===== config.mk =====
export PLATFORM = ihp-sg13g2
export DESIGN_NAME = axi4_lite_reg_slave_flat
export DESIGN_NICKNAME = d
export VERILOG_FILES = /design/src/rtl/axi4_lite_reg_slave_if.sv /design/src/rtl/axi4_lite_reg_slave.sv /design/src/flat_wrapper.sv
export SDC_FILE = /design/constraint.sdc
export NUM_CORES = 1
export LEC_CHECK = 0
export BUFFER_PORTS_ARGS = -buffer_cell sg13g2_buf_4
export CORE_UTILIZATION = 35
export CTS_CLUSTER_DIAMETER = 120
export DETAILED_ROUTE_END_ITERATION = 12
export GPL_ROUTABILITY_DRIVEN = 0
export PLACE_DENSITY_LB_ADDON = 0.25
export SLEW_MARGIN = 10
export SYNTH_ARGS = -nofsm -noshare
export SYNTH_HDL_FRONTEND = slang
export SYNTH_SLANG_ARGS = --single-unit

===== constraint.sdc =====
create_clock -name aclk -period 1.4 [get_ports aclk]
set_input_delay 0.14 -clock aclk [delete_from_list [all_inputs] [get_ports aclk]]
set_output_delay 0.14 -clock aclk [all_outputs]
set_load 0.005 [all_outputs]

===== src/rtl/axi4_lite_reg_slave_if.sv =====
// AXI4-Lite bus bundle for the register slave: AW, W, B, AR and R channels.
interface axi4_lite_reg_slave_if #(
  parameter int unsigned DATA_WIDTH = 32
);
  localparam int unsigned ADDR_WIDTH = (DATA_WIDTH == 32) ? 32 : 64;
  localparam int unsigned STRB_WIDTH = DATA_WIDTH / 8;

  logic [ADDR_WIDTH-1:0] awaddr;
  logic                  awvalid;
  logic [2:0]            awprot;
  logic                  awready;
  logic [DATA_WIDTH-1:0] wdata;
  logic [STRB_WIDTH-1:0] wstrb;
  logic                  wvalid;
  logic                  wready;
  logic [1:0]            bresp;
  logic                  bvalid;
  logic                  bready;
  logic [ADDR_WIDTH-1:0] araddr;
  logic                  arvalid;
  logic [2:0]            arprot;
  logic                  arready;
  logic [DATA_WIDTH-1:0] rdata;
  logic [1:0]            rresp;
  logic                  rvalid;
  logic                  rready;

  modport master (
    output awaddr, awvalid, awprot, wdata, wstrb, wvalid, bready,
    output araddr, arvalid, arprot, rready,
    input  awready, wready, bresp, bvalid, arready, rdata, rresp, rvalid
  );

  modport slave (
    input  awaddr, awvalid, awprot, wdata, wstrb, wvalid, bready,
    input  araddr, arvalid, arprot, rready,
    output awready, wready, bresp, bvalid, arready, rdata, rresp, rvalid
  );
endinterface


===== src/rtl/axi4_lite_reg_slave.sv =====
// AXI4-Lite slave exposing NUM_REGS byte-strobed read/write registers.
// AW and W are buffered independently; the write commits once both are held.
module axi4_lite_reg_slave #(
  parameter int unsigned DATA_WIDTH = 32,
  parameter int unsigned NUM_REGS   = 16
) (
  input  logic                           aclk,
  input  logic                           areset,
  axi4_lite_reg_slave_if.slave           bus,
  output logic [NUM_REGS*DATA_WIDTH-1:0] regs_q
);
  localparam int unsigned ADDR_WIDTH = (DATA_WIDTH == 32) ? 32 : 64;
  localparam int unsigned STRB_WIDTH = DATA_WIDTH / 8;
  localparam int unsigned OFS        = $clog2(STRB_WIDTH);
  localparam int unsigned IDX        = $clog2(NUM_REGS);
  localparam logic [1:0]  RESP_OKAY   = 2'b00;
  localparam logic [1:0]  RESP_SLVERR = 2'b10;

  if (DATA_WIDTH != 32 && DATA_WIDTH != 64) begin : g_bad_data_width
    $error("axi4_lite_reg_slave: DATA_WIDTH must be 32 or 64");
  end
  if (NUM_REGS < 2 || (NUM_REGS & (NUM_REGS - 1)) != 0) begin : g_bad_num_regs
    $error("axi4_lite_reg_slave: NUM_REGS must be a power of two >= 2");
  end

  logic [DATA_WIDTH-1:0] regs [NUM_REGS];

  logic                  aw_full;
  logic [ADDR_WIDTH-1:0] aw_addr_q;
  logic                  w_full;
  logic [DATA_WIDTH-1:0] w_data_q;
  logic [STRB_WIDTH-1:0] w_strb_q;
  logic                  bvalid_q;
  logic [1:0]            bresp_q;
  logic                  rvalid_q;
  logic [1:0]            rresp_q;
  logic [DATA_WIDTH-1:0] rdata_q;

  logic [IDX-1:0] widx;
  logic [IDX-1:0] ridx;

  function automatic logic in_range(input logic [ADDR_WIDTH-1:0] a);
    return (a >> (OFS + IDX)) == '0;
  endfunction

  assign widx = aw_addr_q[OFS+IDX-1:OFS];
  assign ridx = bus.araddr[OFS+IDX-1:OFS];

  assign bus.awready = !aw_full && !bvalid_q;
  assign bus.wready  = !w_full && !bvalid_q;
  assign bus.bvalid  = bvalid_q;
  assign bus.bresp   = bresp_q;
  assign bus.arready = !rvalid_q;
  assign bus.rvalid  = rvalid_q;
  assign bus.rresp   = rresp_q;
  assign bus.rdata   = rdata_q;

  // Protection bits and sub-word address bits carry no meaning here.
  logic unused_bits;
  assign unused_bits = ^{bus.awprot, bus.arprot, aw_addr_q[OFS-1:0], bus.araddr[OFS-1:0]};

  // Write path: buffer AW/W, commit when both held, then present B until accepted.
  always_ff @(posedge aclk) begin
    if (areset) begin
      aw_full  <= 1'b0;
      w_full   <= 1'b0;
      bvalid_q <= 1'b0;
      bresp_q  <= RESP_OKAY;
      for (int unsigned i = 0; i < NUM_REGS; i++) regs[i] <= '0;
    end else begin
      if (bvalid_q && bus.bready) bvalid_q <= 1'b0;
      if (aw_full && w_full) begin
        aw_full  <= 1'b0;
        w_full   <= 1'b0;
        bvalid_q <= 1'b1;
        if (in_range(aw_addr_q)) begin
          bresp_q <= RESP_OKAY;
          for (int unsigned k = 0; k < STRB_WIDTH; k++)
            if (w_strb_q[k]) regs[widx][k*8 +: 8] <= w_data_q[k*8 +: 8];
        end else begin
          bresp_q <= RESP_SLVERR;
        end
      end else begin
        if (bus.awvalid && bus.awready) begin
          aw_full   <= 1'b1;
          aw_addr_q <= bus.awaddr;
        end
        if (bus.wvalid && bus.wready) begin
          w_full   <= 1'b1;
          w_data_q <= bus.wdata;
          w_strb_q <= bus.wstrb;
        end
      end
    end
  end

  // Read path: capture register on AR handshake, hold R until accepted.
  always_ff @(posedge aclk) begin
    if (areset) begin
      rvalid_q <= 1'b0;
      rresp_q  <= RESP_OKAY;
      rdata_q  <= '0;
    end else if (bus.arvalid && bus.arready) begin
      rvalid_q <= 1'b1;
      if (in_range(bus.araddr)) begin
        rdata_q <= regs[ridx];
        rresp_q <= RESP_OKAY;
      end else begin
        rdata_q <= '0;
        rresp_q <= RESP_SLVERR;
      end
    end else if (rvalid_q && bus.rready) begin
      rvalid_q <= 1'b0;
    end
  end

  // Flatten the register file onto the observation port.
  always_comb begin
    regs_q = '0;
    for (int unsigned i = 0; i < NUM_REGS; i++)
      regs_q[i*DATA_WIDTH +: DATA_WIDTH] = regs[i];
  end
endmodule


===== src/flat_wrapper.sv =====
// flat-port wrapper written by rule: the top's interface ports become plain ports
module axi4_lite_reg_slave_flat 
#(
  parameter int unsigned DATA_WIDTH = 32,
  parameter int unsigned NUM_REGS   = 16
)
  (aclk, areset, regs_q, bus_awaddr, bus_awvalid, bus_awprot, bus_wdata, bus_wstrb, bus_wvalid, bus_bready, bus_araddr, bus_arvalid, bus_arprot, bus_rready, bus_awready, bus_wready, bus_bresp, bus_bvalid, bus_arready, bus_rdata, bus_rresp, bus_rvalid);
  axi4_lite_reg_slave_if #(.DATA_WIDTH(DATA_WIDTH)) bus_i ();
  input  logic aclk;
  input  logic areset;
  output logic [NUM_REGS*DATA_WIDTH-1:0] regs_q;
  input wire logic [$bits(bus_i.awaddr)-1:0] bus_awaddr;
  input wire logic [$bits(bus_i.awvalid)-1:0] bus_awvalid;
  input wire logic [$bits(bus_i.awprot)-1:0] bus_awprot;
  input wire logic [$bits(bus_i.wdata)-1:0] bus_wdata;
  input wire logic [$bits(bus_i.wstrb)-1:0] bus_wstrb;
  input wire logic [$bits(bus_i.wvalid)-1:0] bus_wvalid;
  input wire logic [$bits(bus_i.bready)-1:0] bus_bready;
  input wire logic [$bits(bus_i.araddr)-1:0] bus_araddr;
  input wire logic [$bits(bus_i.arvalid)-1:0] bus_arvalid;
  input wire logic [$bits(bus_i.arprot)-1:0] bus_arprot;
  input wire logic [$bits(bus_i.rready)-1:0] bus_rready;
  output wire logic [$bits(bus_i.awready)-1:0] bus_awready;
  output wire logic [$bits(bus_i.wready)-1:0] bus_wready;
  output wire logic [$bits(bus_i.bresp)-1:0] bus_bresp;
  output wire logic [$bits(bus_i.bvalid)-1:0] bus_bvalid;
  output wire logic [$bits(bus_i.arready)-1:0] bus_arready;
  output wire logic [$bits(bus_i.rdata)-1:0] bus_rdata;
  output wire logic [$bits(bus_i.rresp)-1:0] bus_rresp;
  output wire logic [$bits(bus_i.rvalid)-1:0] bus_rvalid;
  assign bus_i.awaddr = bus_awaddr;
  assign bus_i.awvalid = bus_awvalid;
  assign bus_i.awprot = bus_awprot;
  assign bus_i.wdata = bus_wdata;
  assign bus_i.wstrb = bus_wstrb;
  assign bus_i.wvalid = bus_wvalid;
  assign bus_i.bready = bus_bready;
  assign bus_i.araddr = bus_araddr;
  assign bus_i.arvalid = bus_arvalid;
  assign bus_i.arprot = bus_arprot;
  assign bus_i.rready = bus_rready;
  assign bus_awready = bus_i.awready;
  assign bus_wready = bus_i.wready;
  assign bus_bresp = bus_i.bresp;
  assign bus_bvalid = bus_i.bvalid;
  assign bus_arready = bus_i.arready;
  assign bus_rdata = bus_i.rdata;
  assign bus_rresp = bus_i.rresp;
  assign bus_rvalid = bus_i.rvalid;
  axi4_lite_reg_slave #(.DATA_WIDTH(DATA_WIDTH), .NUM_REGS(NUM_REGS)) u_core (.aclk(aclk), .areset(areset), .bus(bus_i), .regs_q(regs_q));
endmodule

==> impl_metrics.csv, run 1 <==
group,metric,value,unit
global_routing,use_metal2,24.8,%
global_routing,grtUsageTotal,11.0,%
global_routing,top_usage_layer,"Metal2",
drt,wl_per_cell,38.9,um
critical_path,cp_common_cell,"buf_16",
critical_path,start_kind,"flop",
hold_path,hold_depth,3,
timing,hold_viol_final,0,
critical_path,arrival,1.71,ns
global_routing,antenna_found_initial,1,
timing,worst_pin_slew,0.396,ns
critical_path,required,1.65,ns
global_routing,grt_pass1_vias,26000,
clock_network,clk_path_buf_depth,3,
placement,port_buffers,653,
floorplan,start_util,35.4,%
clock_network,cts-root-buf,"buf_16",
critical_path,crit_family,"buffers and inverters",
critical_path,critical_path_class,"reg2reg",
floorplan,die_y,444,um
timing,rsz0062_at_grt,"true",
clock_network,cts-htree-levels,4,
critical_path,worstRegToRegCells,10,
global_routing,grt_use_metal3,19.5,%
clock_network,clk_latency,0.37,ns
power,power_density,538,mW/mm2
job,drv_cap,0,
drt,routed_wl,172,mm
synth,synth_flop_cell,"dfrbpq_1",
global_routing,grt_max_degree,17,
final_layout,drive_gt1_share,22.6,%
timing,setup_ws,-0.0585,ns
synth,synth_area_leader_cell,"dfrbpq_1",
drt,vias,24500,
clock_network,numCtsBuffers,95,
timing,period_needed,1.46,ns
final_layout,final_common_cell,"buf_4",
floorplan,ios,666,
hold_path,hold_path_class,"in2reg",
critical_path,worstPathMaxFanout,7,
final_layout,stdcell_area,0.0805,mm2
drt,vias_per_cell,5.54,
status,status,"complete, but fails checks",
critical_path,cpPeakStageDelay,0.21,ns
clock_network,clk_pin_slew,0.02,ns
drt,drc,0,
synth,synth_top_area_share,51.5,%
drt,drt_first_iter_violations,1271,
critical_path,rr_startpoint,"u_core.aw_addr_q[9]",
synth,ys.warnings.count,1,
final_layout,antennaDiodeCount,0,
placement,dp_hpwl,140,mm
clock_network,cts_tree,"done",
critical_path,cp-end-kind,"flop",
timing,finClkSkew,0.0502,ns
clock_network,clock_sinks,616,
synth,synthTopCellsByArea,"dfrbpq_1 52%, mux2_1 22%, nor2b_1 8.0%",
global_routing,grt_pass1_wl,236,mm
timing,relSlewSlack,84.2,%
status,violations,"max-fanout violations, negative setup slack",
synth,ys_seq_elements,616,
critical_path,critPathBufInv,6,
power,leakagePower,5940,nW
floorplan,rows,107,
floorplan,coreArea,0.165,mm2
timing,slew_violations,0,
final_layout,final_cell_mix,"715 x buf_4, 706 x mux2_1, 616 x tiehi, 614 x dfrbpq_1, 516 x nor2b_1",
timing,fmax,0.686,GHz
timing,setup_viol,48,
critical_path,cpMaxStageDelayCell,"and4_1",
critical_path,crit_start,"u_core.aw_addr_q[9]",
final_layout,nets,4534,
timing,drv_fanout,1,
power,ir_drop,16.7,mV
global_routing,overflow,0,
synth,syn_inst,2813,
floorplan,tap_cells,0,
synth,syn_area,0.0586,mm2
timing,tns,-1.60,ns
drt,antenna_left,0,
synth,ys_seq_area_share,51.5,%
floorplan,die_x,444,um
floorplan,die_area,0.197,mm2
critical_path,cp_num_cells,10,
final_layout,syn2layout_area_growth,37.5,%
drt,drtPass1Iterations,4,
placement,dpl_cell_area,0.0741,mm2
synth,netlist-cell-type-count,34,
hold_path,worstHoldStart,"areset",
critical_path,cp_cell_sequence,"nor4_2, and4_1, buf_8, buf_16, buf_4, buf_16, nand4_1, buf_8, buf_16, mux2_1",
global_routing,groute.layer.metal4.usage,0.209,%
synth,synth.avg_cell_area,20.8,um2
timing,period_share,104,%
## flip-flops by register name (all words and copies together), names as in the netlist
| register | cells |
|---|---|
| u_core.bus.bresp | 1 |
| u_core.bus.rresp | 1 |
| u_core.w_strb_q | 4 |
| u_core.aw_full | 1 |
| u_core.bus.bvalid | 1 |
| u_core.w_full | 1 |
| u_core.bus.rvalid | 1 |
| u_core.bus.rdata | 32 |
| u_core.w_data_q | 32 |
| u_core.regs | 512 |
| u_core.aw_addr_q | 30 |
## cell usage after synthesis (21+ instances only)
library cell,count
nand2b_1,135
buf_8,21
mux2_1,706
nand2_1,33
buf_1,157
a21oi_1,34
mux4_1,32
and4_1,34
and2_1,35
buf_4,82
a22oi_1,34
a221oi_1,32
dfrbpq_1,616
buf_2,57
nor2b_1,516
nand4_1,65
o21ai_1,129
nand3_1,35
## worst register-to-register path: cells and delay by family, from the launching register on
kind / cells / stage delay (ns)
DFF: 1 / 0.18
muxes: 1 / 0.13
buffers and inverters: 6 / 0.58
and+or+nand+nor: 3 / 0.50
## what timing repair did
action                                  in CTS  in global routing
endpoints found under the setup margin     267                312
setup buffers                               12                 29
gates resized for setup                     21                 47
gates cloned                                 0                  0
pin swaps                                    8                 11
endpoints found under the hold margin       71                  2
hold buffers                                72                  2
## cells by family after synthesis
logic type	Yosys count	synth area share, %
AO/OA/AOI/OAI	229	3.95
buffers and inverters	328	5.88
flip-flops	616	51.5
multiplexers	738	24.0
other	2	0.0248
AND/OR/NAND/NOR	900	14.6
## routing by layer
metal	routed length, um	vias up
Metal3	83300	339
Metal5	14	-
Metal2	85600	11300
Metal4	3090	2
Metal1	-	12900
## final timing paths
kind	to	slack (ns)
hold / removal	u_core.bus.rresp[1]	0.16
setup / recovery	u_core.regs[6][22]	-0.06
setup reg to reg	u_core.regs[6][22]	-0.06
hold reg to reg	u_core.bus.bresp[1]	0.31
## final cells by class
cell class              count  area [um2]
inverters                  10        56.2
fillers                  9279       84700
tie cells                 618        4490
flip-flops and latches    616       30200
clock buffers              98        4450
repair buffers           1213       16400
clock inverters             2        12.7
multi-input cells        1867       24900
## report_power, final
group	total (mW)	internal [mW]	switching [mW]
clock network	15.7	10.2	5.50
registers	24.6	24.4	0.240
logic	3.06	1.20	1.85
total	43.3	35.7	7.60
## per-stage QoR
stage	total power, mW	std cells	setup slack, ns	hold slack [ns]	utilization (%)
CTS	43.5	4396	-0.0772	0.0342	48.4
finish	43.3	4424	-0.0585	0.158	48.7
detailed placement	27.7	4214	-0.270	0.299	44.8
global placement	27.7	4213	-0.0923	0.290	44.8
floorplan	26.4	3429	0.234	0.221	-
global route	44.6	4424	-0.102	0.0287	48.7
(Power assumes the default switching activity.)
==> inputs of run 2 (changes only) <==
Settings changed: CORE_UTILIZATION 35 to 56, HOLD_SLACK_MARGIN set to 0.05.
==> run 2 against run 1 <==
  * The flow still finishes with violations (max-fanout violations, negative setup slack)
  * Setup slack lost 0.0010 ns
  * Fmax about the same
  * Critical path depth down 1
  * Non-clock buffer count fell by 32
  * Routed wire length down 2.9%
  * Clock power about the same
  * Global-route usage rose by 5.4 points
  * Sequential power hardly changed
  * Die area is 35% lower
  * Critical path type unchanged
  * Largest cell class unchanged
  * Highest routed layer unchanged
==> impl_metrics.csv, run 2 (synthesis results as in run 1) <==
group,metric,value,unit
global_routing,antenna_found_initial,0,
timing,rsz0062_at_grt,"true",
critical_path,critical_path_class,"reg2reg",
global_routing,grt_max_degree,17,
critical_path,worstRegToRegCells,9,
clock_network,clk_latency,0.34,ns
timing,tns,-2.30,ns
hold_path,worstHoldStart,"bus_araddr[4]",
clock_network,clock_sinks,616,
floorplan,die_x,358,um
final_layout,syn2layout_area_growth,37.4,%
status,violations,"max-fanout violations, negative setup slack",
critical_path,arrival,1.68,ns
critical_path,required,1.62,ns
hold_path,hold_path_class,"in2reg",
floorplan,die_area,0.128,mm2
power,leakagePower,2210,nW
status,status,"complete, but fails checks",
floorplan,die_y,358,um
final_layout,largest_reg_flops,512,
clock_network,clk_pin_slew,0.02,ns
drt,drt_first_iter_violations,1648,
floorplan,rows,85,
timing,finClkSkew,0.00960,ns
placement,pre_cts_slack,-0.0895,ns
timing,fmax,0.685,GHz
drt,drtPass1Iterations,5,
timing,relSlewSlack,88.7,%
timing,setup_viol,126,
hold_path,hold_depth,4,
drt,antenna_left,0,
final_layout,final_common_cell,"mux2_1",
clock_network,cts-htree-levels,4,
clock_network,numCtsBuffers,94,
final_layout,nets,4501,
floorplan,tap_cells,0,
placement,dp_hpwl,128,mm
clock_network,cts-root-buf,"buf_16",
global_routing,overflow,0,
drt,vias,25800,
critical_path,rr_startpoint,"u_core.aw_addr_q[25]",
final_layout,drive_gt1_share,22.3,%
floorplan,start_util,56.4,%
final_layout,final_cell_mix,"706 x mux2_1, 702 x buf_4, 616 x tiehi, 608 x dfrbpq_1, 516 x nor2b_1",
power,ir_drop,12.0,mV
drt,drc,0,
floorplan,coreArea,0.104,mm2
critical_path,cp-end-kind,"flop",
timing,slew_violations,0,
hold_path,min_to,"u_core.bus.rdata[17]",
placement,port_buffers,653,
global_routing,grt_pass1_wl,232,mm
clock_network,cts_tree,"done",
timing,setup_ws,-0.0595,ns
timing,worst_pin_slew,0.284,ns
timing,hold_viol_final,0,
global_routing,grtUsageTotal,16.4,%
global_routing,grt_pass1_vias,26100,
final_layout,antennaDiodeCount,0,
floorplan,ios,666,
power,power_density,534,mW/mm2
critical_path,reg2reg_to,"u_core.regs[15][9]",
timing,period_needed,1.46,ns
timing,drv_fanout,1,
clock_network,clk_path_buf_depth,3,
drt,wl_per_cell,38.1,um
critical_path,worstPathMaxFanout,8,
critical_path,start_kind,"flop",
timing,period_share,104,%
drt,vias_per_cell,5.89,
drt,routed_wl,167,mm
job,drv_cap,0,
final_layout,top_register,"u_core.regs",
critical_path,rrSetupSlack,-0.06,ns
[run 2: layout make-up]
class | instances | area (um2)
inverters | 10 | 56.2
fillers | 4006 | 23400
clock buffers | 97 | 4400
repair buffers | 1181 | 16400
flip-flops and latches | 616 | 30200
tie cells | 618 | 4490
multi-input cells | 1867 | 24900
[run 2: how the worst max path moves through the flow]
stage | from | endpoint | slack [ns]
CTS | u_core.aw_addr_q[25] | u_core.regs[11][30] | -0.03
floorplan | u_core.aw_addr_q[9] | u_core.regs[0][0] | 0.23
finish | u_core.aw_addr_q[25] | u_core.regs[15][9] | -0.06
global placement | u_core.aw_addr_q[3] | u_core.regs[2][12] | -0.1
global route | u_core.aw_addr_q[25] | u_core.regs[15][13] | -0.14
detailed placement | u_core.aw_addr_q[2] | u_core.regs[13][22] | -0.09
[run 2: layer usage]
layer,wire length [um],GRT usage [%]
Metal5,326,0.0509
Metal4,6210,0.624
Metal3,83700,29.6
Metal2,76900,35.9
[run 2: repair_timing]
item	in CTS	in global routing
endpoints found under the setup margin	454	544
hold endpoints to repair	70	0
pin swaps	26	39
setup buffers	17	14
gates resized for setup	49	68
gates cloned	0	0
hold buffers	71	0
[run 2: stage by stage]
step / utilization [%] / hold WS [ns] / cells / cell area, um2 / total power [mW]
floorplan: - / 0.221 / 3429 / 63000 / 26.4
global placement: 70.7 / 0.286 / 4189 / 73400 / 27.4
detailed placement: 70.8 / 0.291 / 4190 / 73400 / 27.4
CTS: 76.7 / 0.192 / 4375 / 79600 / 42.7
global route: 77.5 / 0.216 / 4389 / 80400 / 43.8
finish: 77.5 / 0.259 / 4389 / 80400 / 43.0
[run 2: report_power, final]
part           internal, mW  switching, mW
Clock                  10.1           5.30
Combinational          1.15           1.78
Sequential             24.4          0.299
Total                  35.6           7.38
[run 2: worst max-delay path: stages, from the launching register on]
cell,delay [ns]
dfrbpq_2,0.19
nor4_2,0.17
and3_2,0.21
buf_16,0.10
buf_16,0.08
buf_16,0.07
buf_1,0.07
nand4_1,0.15
buf_8,0.16
mux2_1,0.14
